`config.mk`:
```
export PLATFORM = ihp-sg13g2
export DESIGN_NAME = fetch_unit
export DESIGN_NICKNAME = d
export VERILOG_FILES = /design/src/rtl/fetch_unit.sv
export SDC_FILE = /design/constraint.sdc
export NUM_CORES = 1
export LEC_CHECK = 0
export ABC_AREA = 1
export BUFFER_PORTS_ARGS = -buffer_cell sg13g2_buf_4
export CORE_ASPECT_RATIO = 1.2
export CORE_MARGIN = 18
export CORE_UTILIZATION = 60
export CTS_BUF_LIST = sg13g2_buf_2
export CTS_CLUSTER_SIZE = 6
export DETAILED_ROUTE_END_ITERATION = 8
export GPL_TIMING_DRIVEN = 0
export MAX_ROUTING_LAYER = Metal4
export PLACE_DENSITY = 0.93
export SLEW_MARGIN = 20
export SYNTH_ARGS = -nofsm -noshare
export SYNTH_HDL_FRONTEND = slang
export SYNTH_SLANG_ARGS = --single-unit
```
`constraint.sdc`:
```
create_clock -name clk -period 6.9 [get_ports clk]
set_input_delay 0.345 -clock clk [delete_from_list [all_inputs] [get_ports clk]]
set_output_delay 0.345 -clock clk [all_outputs]
set_load 0.05 [all_outputs]
```
`src/rtl/fetch_unit.sv`:
```
// rtl/fetch_unit.sv - rv32i fetch front end: PC, I-cache read handshake, {pc,instr} FIFO to IF/ID
// Optional FETCH_PERF_EN adds perf_fetched/perf_stall/perf_flush counters.
module fetch_unit #(
  parameter int              XLEN        = 32,
  parameter int              QUEUE_DEPTH = 4,
  parameter logic [XLEN-1:0] RESET_PC    = 'h00000060
) (
  input  logic            clk,
  input  logic            rst,
  output logic            inst_read,
  output logic [XLEN-1:0] inst_addr,
  input  logic            inst_resp,
  input  logic [31:0]     inst_rdata,
  input  logic            redirect_valid,
  input  logic [XLEN-1:0] redirect_pc,
  input  logic            id_ready,
  output logic            id_valid,
  output logic [31:0]     id_instr,
  output logic [XLEN-1:0] id_pc
`ifdef FETCH_PERF_EN
  ,
  output logic [31:0]     perf_fetched,
  output logic [31:0]     perf_stall,
  output logic [31:0]     perf_flush
`endif
);

  localparam int            PW      = $clog2(QUEUE_DEPTH);
  localparam int            CW      = PW + 1;
  localparam logic [CW-1:0] DEPTH_C = CW'(QUEUE_DEPTH);

  typedef enum logic [1:0] {S_IDLE, S_REQ, S_DRAIN} state_t;

  state_t          state;
  logic [XLEN-1:0] fetch_pc;
  logic [XLEN-1:0] pend_pc;
  logic [XLEN-1:0] redirect_tgt;
  logic [XLEN-1:0] q_pc    [QUEUE_DEPTH];
  logic [31:0]     q_instr [QUEUE_DEPTH];
  logic [PW-1:0]   wptr;
  logic [PW-1:0]   rptr;
  logic [CW-1:0]   count;
  logic [CW-1:0]   count_next;
  logic            push;
  logic            pop;
  logic            has_space;

  // fetch_pc is left untouched while draining, so it doubles as the held request address
  assign inst_read = (state != S_IDLE);
  assign inst_addr = fetch_pc;
  assign id_valid  = (count != '0);
  assign id_pc     = id_valid ? q_pc[rptr] : '0;
  assign id_instr  = id_valid ? q_instr[rptr] : '0;

  always_comb begin
    push         = (state == S_REQ) && inst_resp && !redirect_valid;
    pop          = id_valid && id_ready;
    redirect_tgt = redirect_pc & ~XLEN'(3);
    count_next   = redirect_valid ? '0 : count + CW'(push) - CW'(pop);
    has_space    = (count_next < DEPTH_C);
  end

  always_ff @(posedge clk) begin
    if (!rst) begin
      state    <= S_IDLE;
      fetch_pc <= RESET_PC;
      pend_pc  <= '0;
      wptr     <= '0;
      rptr     <= '0;
      count    <= '0;
    end else begin
      case (state)
        S_IDLE: begin
          if (redirect_valid) begin
            fetch_pc <= redirect_tgt;
            state    <= S_REQ;
          end else if (has_space) begin
            state <= S_REQ;
          end
        end
        S_REQ: begin
          if (inst_resp) begin
            if (redirect_valid) begin
              fetch_pc <= redirect_tgt;
            end else begin
              fetch_pc <= fetch_pc + XLEN'(4);
              state    <= has_space ? S_REQ : S_IDLE;
            end
          end else if (redirect_valid) begin
            pend_pc <= redirect_tgt;
            state   <= S_DRAIN;
          end
        end
        S_DRAIN: begin
          if (inst_resp) begin
            fetch_pc <= redirect_valid ? redirect_tgt : pend_pc;
            state    <= S_REQ;
          end else if (redirect_valid) begin
            pend_pc <= redirect_tgt;
          end
        end
        default: state <= S_IDLE;
      endcase

      if (push) begin
        q_pc[wptr]    <= fetch_pc;
        q_instr[wptr] <= inst_rdata;
      end
      if (redirect_valid) begin
        wptr <= '0;
        rptr <= '0;
      end else begin
        if (push) wptr <= wptr + PW'(1);
        if (pop)  rptr <= rptr + PW'(1);
      end
      count <= count_next;
    end
  end

`ifdef FETCH_PERF_EN
  always_ff @(posedge clk) begin
    if (!rst) begin
      perf_fetched <= '0;
      perf_stall   <= '0;
      perf_flush   <= '0;
    end else begin
      if (push)                   perf_fetched <= perf_fetched + 32'd1;
      if (inst_read && !inst_resp) perf_stall  <= perf_stall + 32'd1;
      if (redirect_valid)         perf_flush   <= perf_flush + 32'd1;
    end
  end
`endif

endmodule

```
### Word-level counts from Yosys, hierarchy flattened

Memories as Yosys holds them, arrays and structs flattened. A register that Yosys moved wholly into a read port is not among the register bits.
Cells that the tools add are included.

* flip-flop bits (word level): 73
* bits of input ports: 69
* memories: 2
* logic and storage cells: 61
* memory bits (writable): 256
* output and inout port bits: 98

* $lt $le $gt $ge: 1
* $add $sub $neg: 5
* mux-type cells: 24
* eq/ne operators: 8
* reduce and logical (&&, ||, !) cells: 13
* bitwise logic cells: 2

Memories
* q_instr: words 4, bits a word 32, rd ports 1, clocked after Yosys merged registers in 1, wr ports 1, RTL line 39 `logic [31:0] q_instr [QUEUE_DEPTH];`
* q_pc: words 4, bits a word 32, rd ports 1, clocked after Yosys merged registers in 1, wr ports 1, RTL line 38 `logic [XLEN-1:0] q_pc [QUEUE_DEPTH];`

Operators with widths (number)
* 32-bit 2-to-1 mux: 7
* 32-bit case mux with 3 select lines: 1
* 32-bit by 3-bit adder with 32-bit output, second input constant: 1
* 2-bit 2-to-1 mux: 10
* 3-bit != test, second input constant: 3
* 4-bit AND reduction: 2
* 2-bit != test, second input constant: 3
* 2-bit case mux with 3 select lines: 1
* 3-bit nonzero test: 2
* 2-bit by 1-bit adder with 2-bit output, second input constant: 2
* 1-bit 2-to-1 mux: 4
* 2-bit OR reduction: 2
* 3-bit by 1-bit adder with 3-bit output: 1
* 1-bit logical AND: 3
* 3-bit < comparator, second input constant: 1
* 3-bit 2-to-1 mux: 1
* 3-bit by 1-bit subtractor with 3-bit output: 1
* 2-bit by 1-bit equality test with 1-bit output, second input constant: 1
* 2-bit equality test, second input constant: 1
* 2-bit zero test: 1
* 1-bit inverter: 2
* 2-bit AND reduction: 1
* 2-bit nonzero test: 1
* 1-bit zero test: 1

### Logic depth before layout (Yosys ltp)

Gate-level depths: netlist of the first run.

* depth in word-level cells: 11
* mapped depth: 20
* depth with buffers taken out: 20

### Worst setup path before layout of the first run

OpenSTA, ideal clock, no wires.

* path type: register to register
* start point: reg fetch_pc[3] (netlist: inst_addr[3])
* end point: reg fetch_pc[31] (netlist: inst_addr[31])
* path slack: 4.318 ns
* path buffers: 0
* required time: 6.775 ns
* arrival time: 2.457 ns
* cell stages (with the launch flop): 18
* setup time: 0.125 ns
* clock period less this slack: 2.582 ns
* path through: dfrbpq_1 > nand3_1 > nor3_2 > nand4_1 > nor3_2 > nand4_1 > nor3_2 > nand4_1 > nor3_2 > nand4_1 > nor3_2 > nand3_1 > nand2_1 > nand2_1 > nand2_1 > nand2_2 > nand2_2 > a21oi_2

* longest elaborated chain between the ends: 4

RTL lines
* from (decl): RTL line 35 `logic [XLEN-1:0] fetch_pc;`
* from (signal assigned): RTL line 75 `fetch_pc <= redirect_tgt;`
* from (signal assigned): RTL line 84 `fetch_pc <= redirect_tgt;`
* from (signal assigned): RTL line 86 `fetch_pc <= fetch_pc + XLEN'(4);`
* 32-bit by 3-bit adder with 32-bit output: RTL line 86
* 32-bit 2-to-1 mux: RTL line 83 `if (redirect_valid) begin`
* 32-bit 2-to-1 mux: RTL line 82 `if (inst_resp) begin`
* 32-bit case mux with 3 select lines: RTL line 72 `case (state)`

Every way passes these cells. The select of a mux whose other input is x is not followed.
A chain may end at the register's enable or synchronous reset.

### Worst setup path in the final report of the first run

* start point: reg fetch_pc[3] (netlist: inst_addr[3])
* end point: reg fetch_pc[28] (netlist: inst_addr[28])

The elaborated chain is that of the path after synthesis.

==> results.yml, run 1 <==
clock_network:
  tritoncts: "built"
  cts.repair_timing.setup_buffer_count: 0
  cts.sink_count: 331
  htree_num_levels: 4
  cts_hold_repair.buffers: 0
  clkLatencyLatePin_ns: 0.52
  cts_made_buffers: 91
  max-clock-path-buffers: 3
  path_clk_slew_ns: 0.06
  post_cts_resize_count: 0
  cts_root_buf: "sg13g2_buf_2"
min_path:
  holdCritPathClass: "in -> reg"
finish:
  final_net_count: 2760
  instances_no_fill: 2732
  drive_above_1_share: 0.0999
  antenna_cells_inserted: 0
  syn2layout_area_growth_pct: 23.1
  nFillCells: 2096
timing:
  setup_violations: 0
  worst_slack_ns: 3.76
  worst_pin_slew_ns: 0.362
  drv_slew: 0
  worst_slew_margin_rel: 0.856
  max_freq_mhz: 318
  period_share: 0.456
  timing.final.hold_violations: 0
  grt_setup_unrepaired: "false"
  fin_setup_tns_ns: 0
  finalCriticalPeriod_ns: 3.14
  finClkSkew_ns: 0.0427
  fanout_violations: 1
floorplanning:
  die_area_mm2: 0.0671
  die_y_um: 280
  taps: 0
  design.core.area_mm2: 0.0491
  top_level_i_o_count: 167
  floorplan.rows: 64
  die-width_um: 239
  starting_density_of_the_core: 0.606
drt:
  antenna_violating_nets_post_route: 0
  dr_pass1_iterations: 5
  drt_iter0_markers: 1542
  via_count: 16600
  postRouteWirelength_mm: 72.7
  drt_drc_violations_left: 0
  avgViaCountPerCell: 6.07
  wl_per_cell_um: 26.6
synth:
  synth.top_cell.area_share: 0.544
  total_of_warnings_raised_by_yosys: 1
  synth_area_leaders: "sg13g2_dfrbpq_1 54%, sg13g2_o21ai_1 12%, sg13g2_nand2_1 8.3%"
  synth.ff_latch_count: 331
  postSynthAreaPerCell_um2: 15.2
  mappedNetlistArea_mm2: 0.0298
  synth_sequential_area_ratio: 0.544
  synth_common_cells: "382 x sg13g2_o21ai_1, 342 x sg13g2_nand2_1, 331 x sg13g2_dfrbpq_1"
  postSynthCellCount: 1962
  postSynth.topFlopCell: "sg13g2_dfrbpq_1"
  most_area_hungry_cell_type_in_the_yosys_netlist: "sg13g2_dfrbpq_1"
  yosysUniqueCellTypes: 21
  synth.most_common_cell: "sg13g2_o21ai_1"
place:
  dp.final_hpwl_mm: 57.4
  dp_worst_setup_slack_ns: 3.86
  dp_cells: 2598
  placement.io_buffers: 162
  routabilityCongestion: 0.656
global_route:
  globalRouteTotalUtil: 0.196
  initial_antenna_violation_count: 0
  maximum_number_of_pins_on_one_net_before_global_route_repair: 17
  globalRoute.totalOverflow: 0
  grt_pass1_vias: 16100
  grt_pass1_wl_mm: 111
critical_path:
  setup.worst_path.end_class: "register"
  path_cells: "nand3_1, nor3_2, nand4_1, nor3_2, nand4_1, nor3_2, nand4_1, nor3_2, nand4_1, nor3_2, nand2_1, nand2_1, nand3_1, a21o_1, a21oi_2"
  worst-setup-path-type: "reg -> reg"
  critical_path.slowest_cell: "sg13g2_nand4_1"
  cpMostUsedCell: "sg13g2_nor3_2"
  crit_path_arrival_time_ns: 3.54
  crit_path_start_kind: "register"
  crit_required_ns: 7.30
  cp_peak_stage_delay_ns: 0.29
  worst-path-max-fanout: 6
outcome:
  outcome: "finished, violations left"
  failed_checks: "fanout limit"
power:
  ir_worst_vdd_mv: 3.70
  power.leakage_nw: 999
  power.total_mw: 4.34
  power-per-cell-area_mw_per_mm2: 118
run:
  max_cap_viol_count: 0
[critical path: cells and delay by family (launching register included)]
family / cells / cell delay (ns)
flip-flops: 1 / 0.23
AO/OA/AOI/OAI: 2 / 0.19
AND/OR/NAND/NOR: 13 / 2.61
[kinds of logic after synthesis]
| family | synth area share |
|---|---|
| AOI/OAI and AO/OA | 0.211 |
| and+or+nand+nor | 0.169 |
| buffers and inverters | 0.0736 |
| DFF | 0.544 |
| xor gates and xnor gates | 0.00146 |
| other | 0.000244 |
[report_power, final]
part / switching [mW] / internal (mW)
logic: 0.416 / 0.233
clock network: 0.477 / 0.292
registers: 0.0768 / 2.85
total: 0.969 / 3.37
[cell type report]
| type | instances | area [um2] | share of cell area |
|---|---|---|---|
| flip-flops and latches | 331 | 16200 | 0.442 |
| repair buffers | 306 | 3400 | 0.0926 |
| clock buffers | 97 | 880 | 0.0240 |
| inverters | 207 | 1130 | 0.0307 |
| tie cells | 331 | 2400 | 0.0655 |
| clock inverters | 37 | 205 | 0.00559 |
| plain buffers | 146 | 1070 | 0.0291 |
| multi-input cells | 1277 | 11400 | 0.310 |
[layout by cell type, fill, tap and decap left out, drive strengths merged]
master  count
dfrbpq    331
nand2     344
nor2       23
nand2b    131
inv       244
a21oi     194
a21o       26
a221oi     50
nor3       15
tiehi     331
nand3     103
nor2b       1
buf       549
xnor2       3
o21ai     382
nand4       5
[per-stage QoR]
step,util,hold WS (ns),area [um2]
detailed placement,0.724,0.270,35600
floorplan,-,0.255,32200
global route,0.746,0.00715,36700
finish,0.746,0.0851,36700
CTS,0.746,0.0573,36700
global placement,0.703,0.266,34500
[state kept, by name (all words and copies together) (netlist names), named ones only]
signal / flops
count: 3
inst_addr: 32
pend_pc: 32
q_instr: 128
q_pc: 128
rptr: 2
state: 2
wptr: 2
[routing by layer]
metal	track usage	vias up	wire (um)
Metal1	-	7970	-
Metal2	0.375	7541	36300
Metal3	0.192	1081	28300
Metal4	0.0212	0	8090
Metal5	-	-	0
[final timing paths]
check | startpoint | to | slack [ns] | cells after the start
worst max-delay path | inst_addr[3] | inst_addr[28] | 3.76 | 15
worst min-delay path | inst_rdata[27] | q_instr[2][27] | 0.09 | 3
worst max register to register | inst_addr[3] | inst_addr[28] | 3.76 | 15
worst min register to register | pend_pc[0] | pend_pc[0] | 0.29 | 2
No activity file was read; power rests on OpenSTA's default activity.
==> run 2: changes to the inputs <==
==> constraint.sdc (replaced) <==
create_clock -name clk -period 3.2 [get_ports clk]
set_input_delay 0.16 -clock clk [delete_from_list [all_inputs] [get_ports clk]]
set_output_delay 0.16 -clock clk [all_outputs]
set_load 0.05 [all_outputs]
==> results.yml, run 2 (same netlist as run 1, synthesis figures left out) <==
outcome:
  outcome: "finished, violations left"
  failed_checks: "fanout limit"
clock_network:
  cts_root_buf: "sg13g2_buf_2"
  cts_made_buffers: 91
  cts.sink_count: 331
  path_clk_slew_ns: 0.06
  tritoncts: "built"
  post_cts_resize_count: 0
  max-clock-path-buffers: 3
  clkLatencyLatePin_ns: 0.52
  htree_num_levels: 4
drt:
  drt_drc_violations_left: 0
  antenna_violating_nets_post_route: 0
  dr_pass1_iterations: 5
  avgViaCountPerCell: 6.15
  drt_iter0_markers: 1630
  postRouteWirelength_mm: 75.9
  via_count: 17200
  wl_per_cell_um: 27.1
critical_path:
  worst-setup-path-type: "reg -> reg"
  crit_path_arrival_time_ns: 3.40
  r2r-start: "inst_addr[3]"
  critical_path.startpoint: "inst_addr[3]"
  worst-path-max-fanout: 6
  crit_path_start_kind: "register"
  crit_required_ns: 3.60
  setup.worst_path.end_class: "register"
  timing.reg2reg.setup_slack_ns: 0.20
power:
  power-per-cell-area_mw_per_mm2: 250
  ir_worst_vdd_mv: 8.01
  power.leakage_nw: 963
timing:
  worst_pin_slew_ns: 0.369
  period_share: 0.939
  holdWs_ns: 0.0403
  finClkSkew_ns: 0.0443
  fanout_violations: 1
  worst_slack_ns: 0.195
  worst_slew_margin_rel: 0.853
  drv_slew: 0
  fin_setup_tns_ns: 0
  finalCriticalPeriod_ns: 3.00
  timing.final.hold_violations: 0
  setup_violations: 0
  max_freq_mhz: 333
floorplanning:
  taps: 0
  die_area_mm2: 0.0671
  top_level_i_o_count: 167
  design.core.area_mm2: 0.0491
  die-width_um: 239
  starting_density_of_the_core: 0.606
  die_y_um: 280
  floorplan.rows: 64
global_route:
  globalRoute.totalOverflow: 0
  grt_pass1_wl_mm: 116
  initial_antenna_violation_count: 0
  maximum_number_of_pins_on_one_net_before_global_route_repair: 17
  globalRouteTotalUtil: 0.204
  grt_pass1_vias: 16600
finish:
  post-route-util: 0.769
  instances_no_fill: 2801
  top_regs: "q_instr x128, q_pc x128"
  antenna_cells_inserted: 0
  final_net_count: 2829
  commonest_cells_after_routing_fill_and_taps_aside: "382 x sg13g2_o21ai_1, 342 x sg13g2_nand2_1, 331 x sg13g2_dfrbpq_1, 331 x sg13g2_tiehi, 291 x sg13g2_buf_1"
  mostFrequentLayoutCell: "sg13g2_o21ai_1"
  syn2layout_area_growth_pct: 26.8
  nFillCells: 1967
  drive_above_1_share: 0.0982
min_path:
  holdCritPathClass: "in -> reg"
  worst_hold_startpoint: "redirect_valid"
place:
  dp_worst_setup_slack_ns: 0.162
  routabilityCongestion: 0.656
  placement.io_buffers: 162
  dp.final_hpwl_mm: 57.4
  dp_cells: 2598
run:
  max_cap_viol_count: 0
[run 2: changes by cell type in the layout (fill, tap and decap cells not counted)]
cell,delta
sg13g2_buf_2,+1
sg13g2_dlygate4sd3_1,+65
sg13g2_buf_4,+1
sg13g2_buf_1,+2
[run 2: timing repair]
| item | 4_1_cts | 5_1_grt |
|---|---|---|
| setup buffers | 0 | 4 |
| hold endpoints to repair | 184 | 0 |
| hold buffers | 65 | 0 |
| setup endpoints to repair | 0 | 6 |
[run 2: worst paths after layout]
kind                                      end  cells after the start
worst min-delay path                  wptr[0]                      4
worst min register to register     pend_pc[0]                      2
worst max-delay path            inst_addr[28]                     17
worst max register to register  inst_addr[28]                     17
[run 2: worst max-delay path, cell delays in order, from the launching register on]
cell and delay, ns:
sg13g2_dfrbpq_1 0.24, sg13g2_nand3_1 0.20, sg13g2_nor3_2 0.19, sg13g2_nand4_1 0.29, sg13g2_nor3_2 0.19, sg13g2_nand4_1 0.15, sg13g2_buf_4 0.11, sg13g2_nor3_2 0.12
sg13g2_nand4_1 0.29, sg13g2_nor3_2 0.18, sg13g2_nand4_1 0.13, sg13g2_buf_2 0.12, sg13g2_nor3_2 0.21, sg13g2_nand2_1 0.12, sg13g2_nand2_1 0.06, sg13g2_nand3_1 0.09
sg13g2_a21o_1 0.14, sg13g2_a21oi_2 0.06
[run 2: where the power goes]
| group | switching (mW) | internal, mW | total (mW) |
|---|---|---|---|
| clock network | 1.04 | 0.629 | 1.67 |
| registers | 0.170 | 6.14 | 6.31 |
| logic | 0.925 | 0.545 | 1.47 |
| total | 2.14 | 7.32 | 9.45 |
[run 2: layout make-up]
cell class                      count  area (um2)  area share
Inverter                          207        1130      0.0298
Multi-Input combinational cell   1277       11400       0.301
Clock inverter                     37         205     0.00543
Tie cell                          331        2400      0.0636
Clock buffer                       97         880      0.0233
Buffer                            146        1070      0.0282
Timing Repair Buffer              375        4500       0.119
Sequential cell                   331       16200       0.429
[run 2: layer usage]
metal	part of all wire	GRT usage	routed length, um	up-vias
Metal1	-	-	-	8106
Metal2	0.50	0.391	37600	7891
Metal3	0.38	0.196	28900	1221
Metal4	0.12	0.0287	9410	0
Metal5	0	-	0	-
[run 2: per-stage QoR]
step                power [mW]  instance area [um2]
CTS                       9.36                37700
detailed placement        7.76                35600
finish                    9.45                37800
floorplan                 7.24                32200
global placement          7.65                34500
global route              9.74                37800
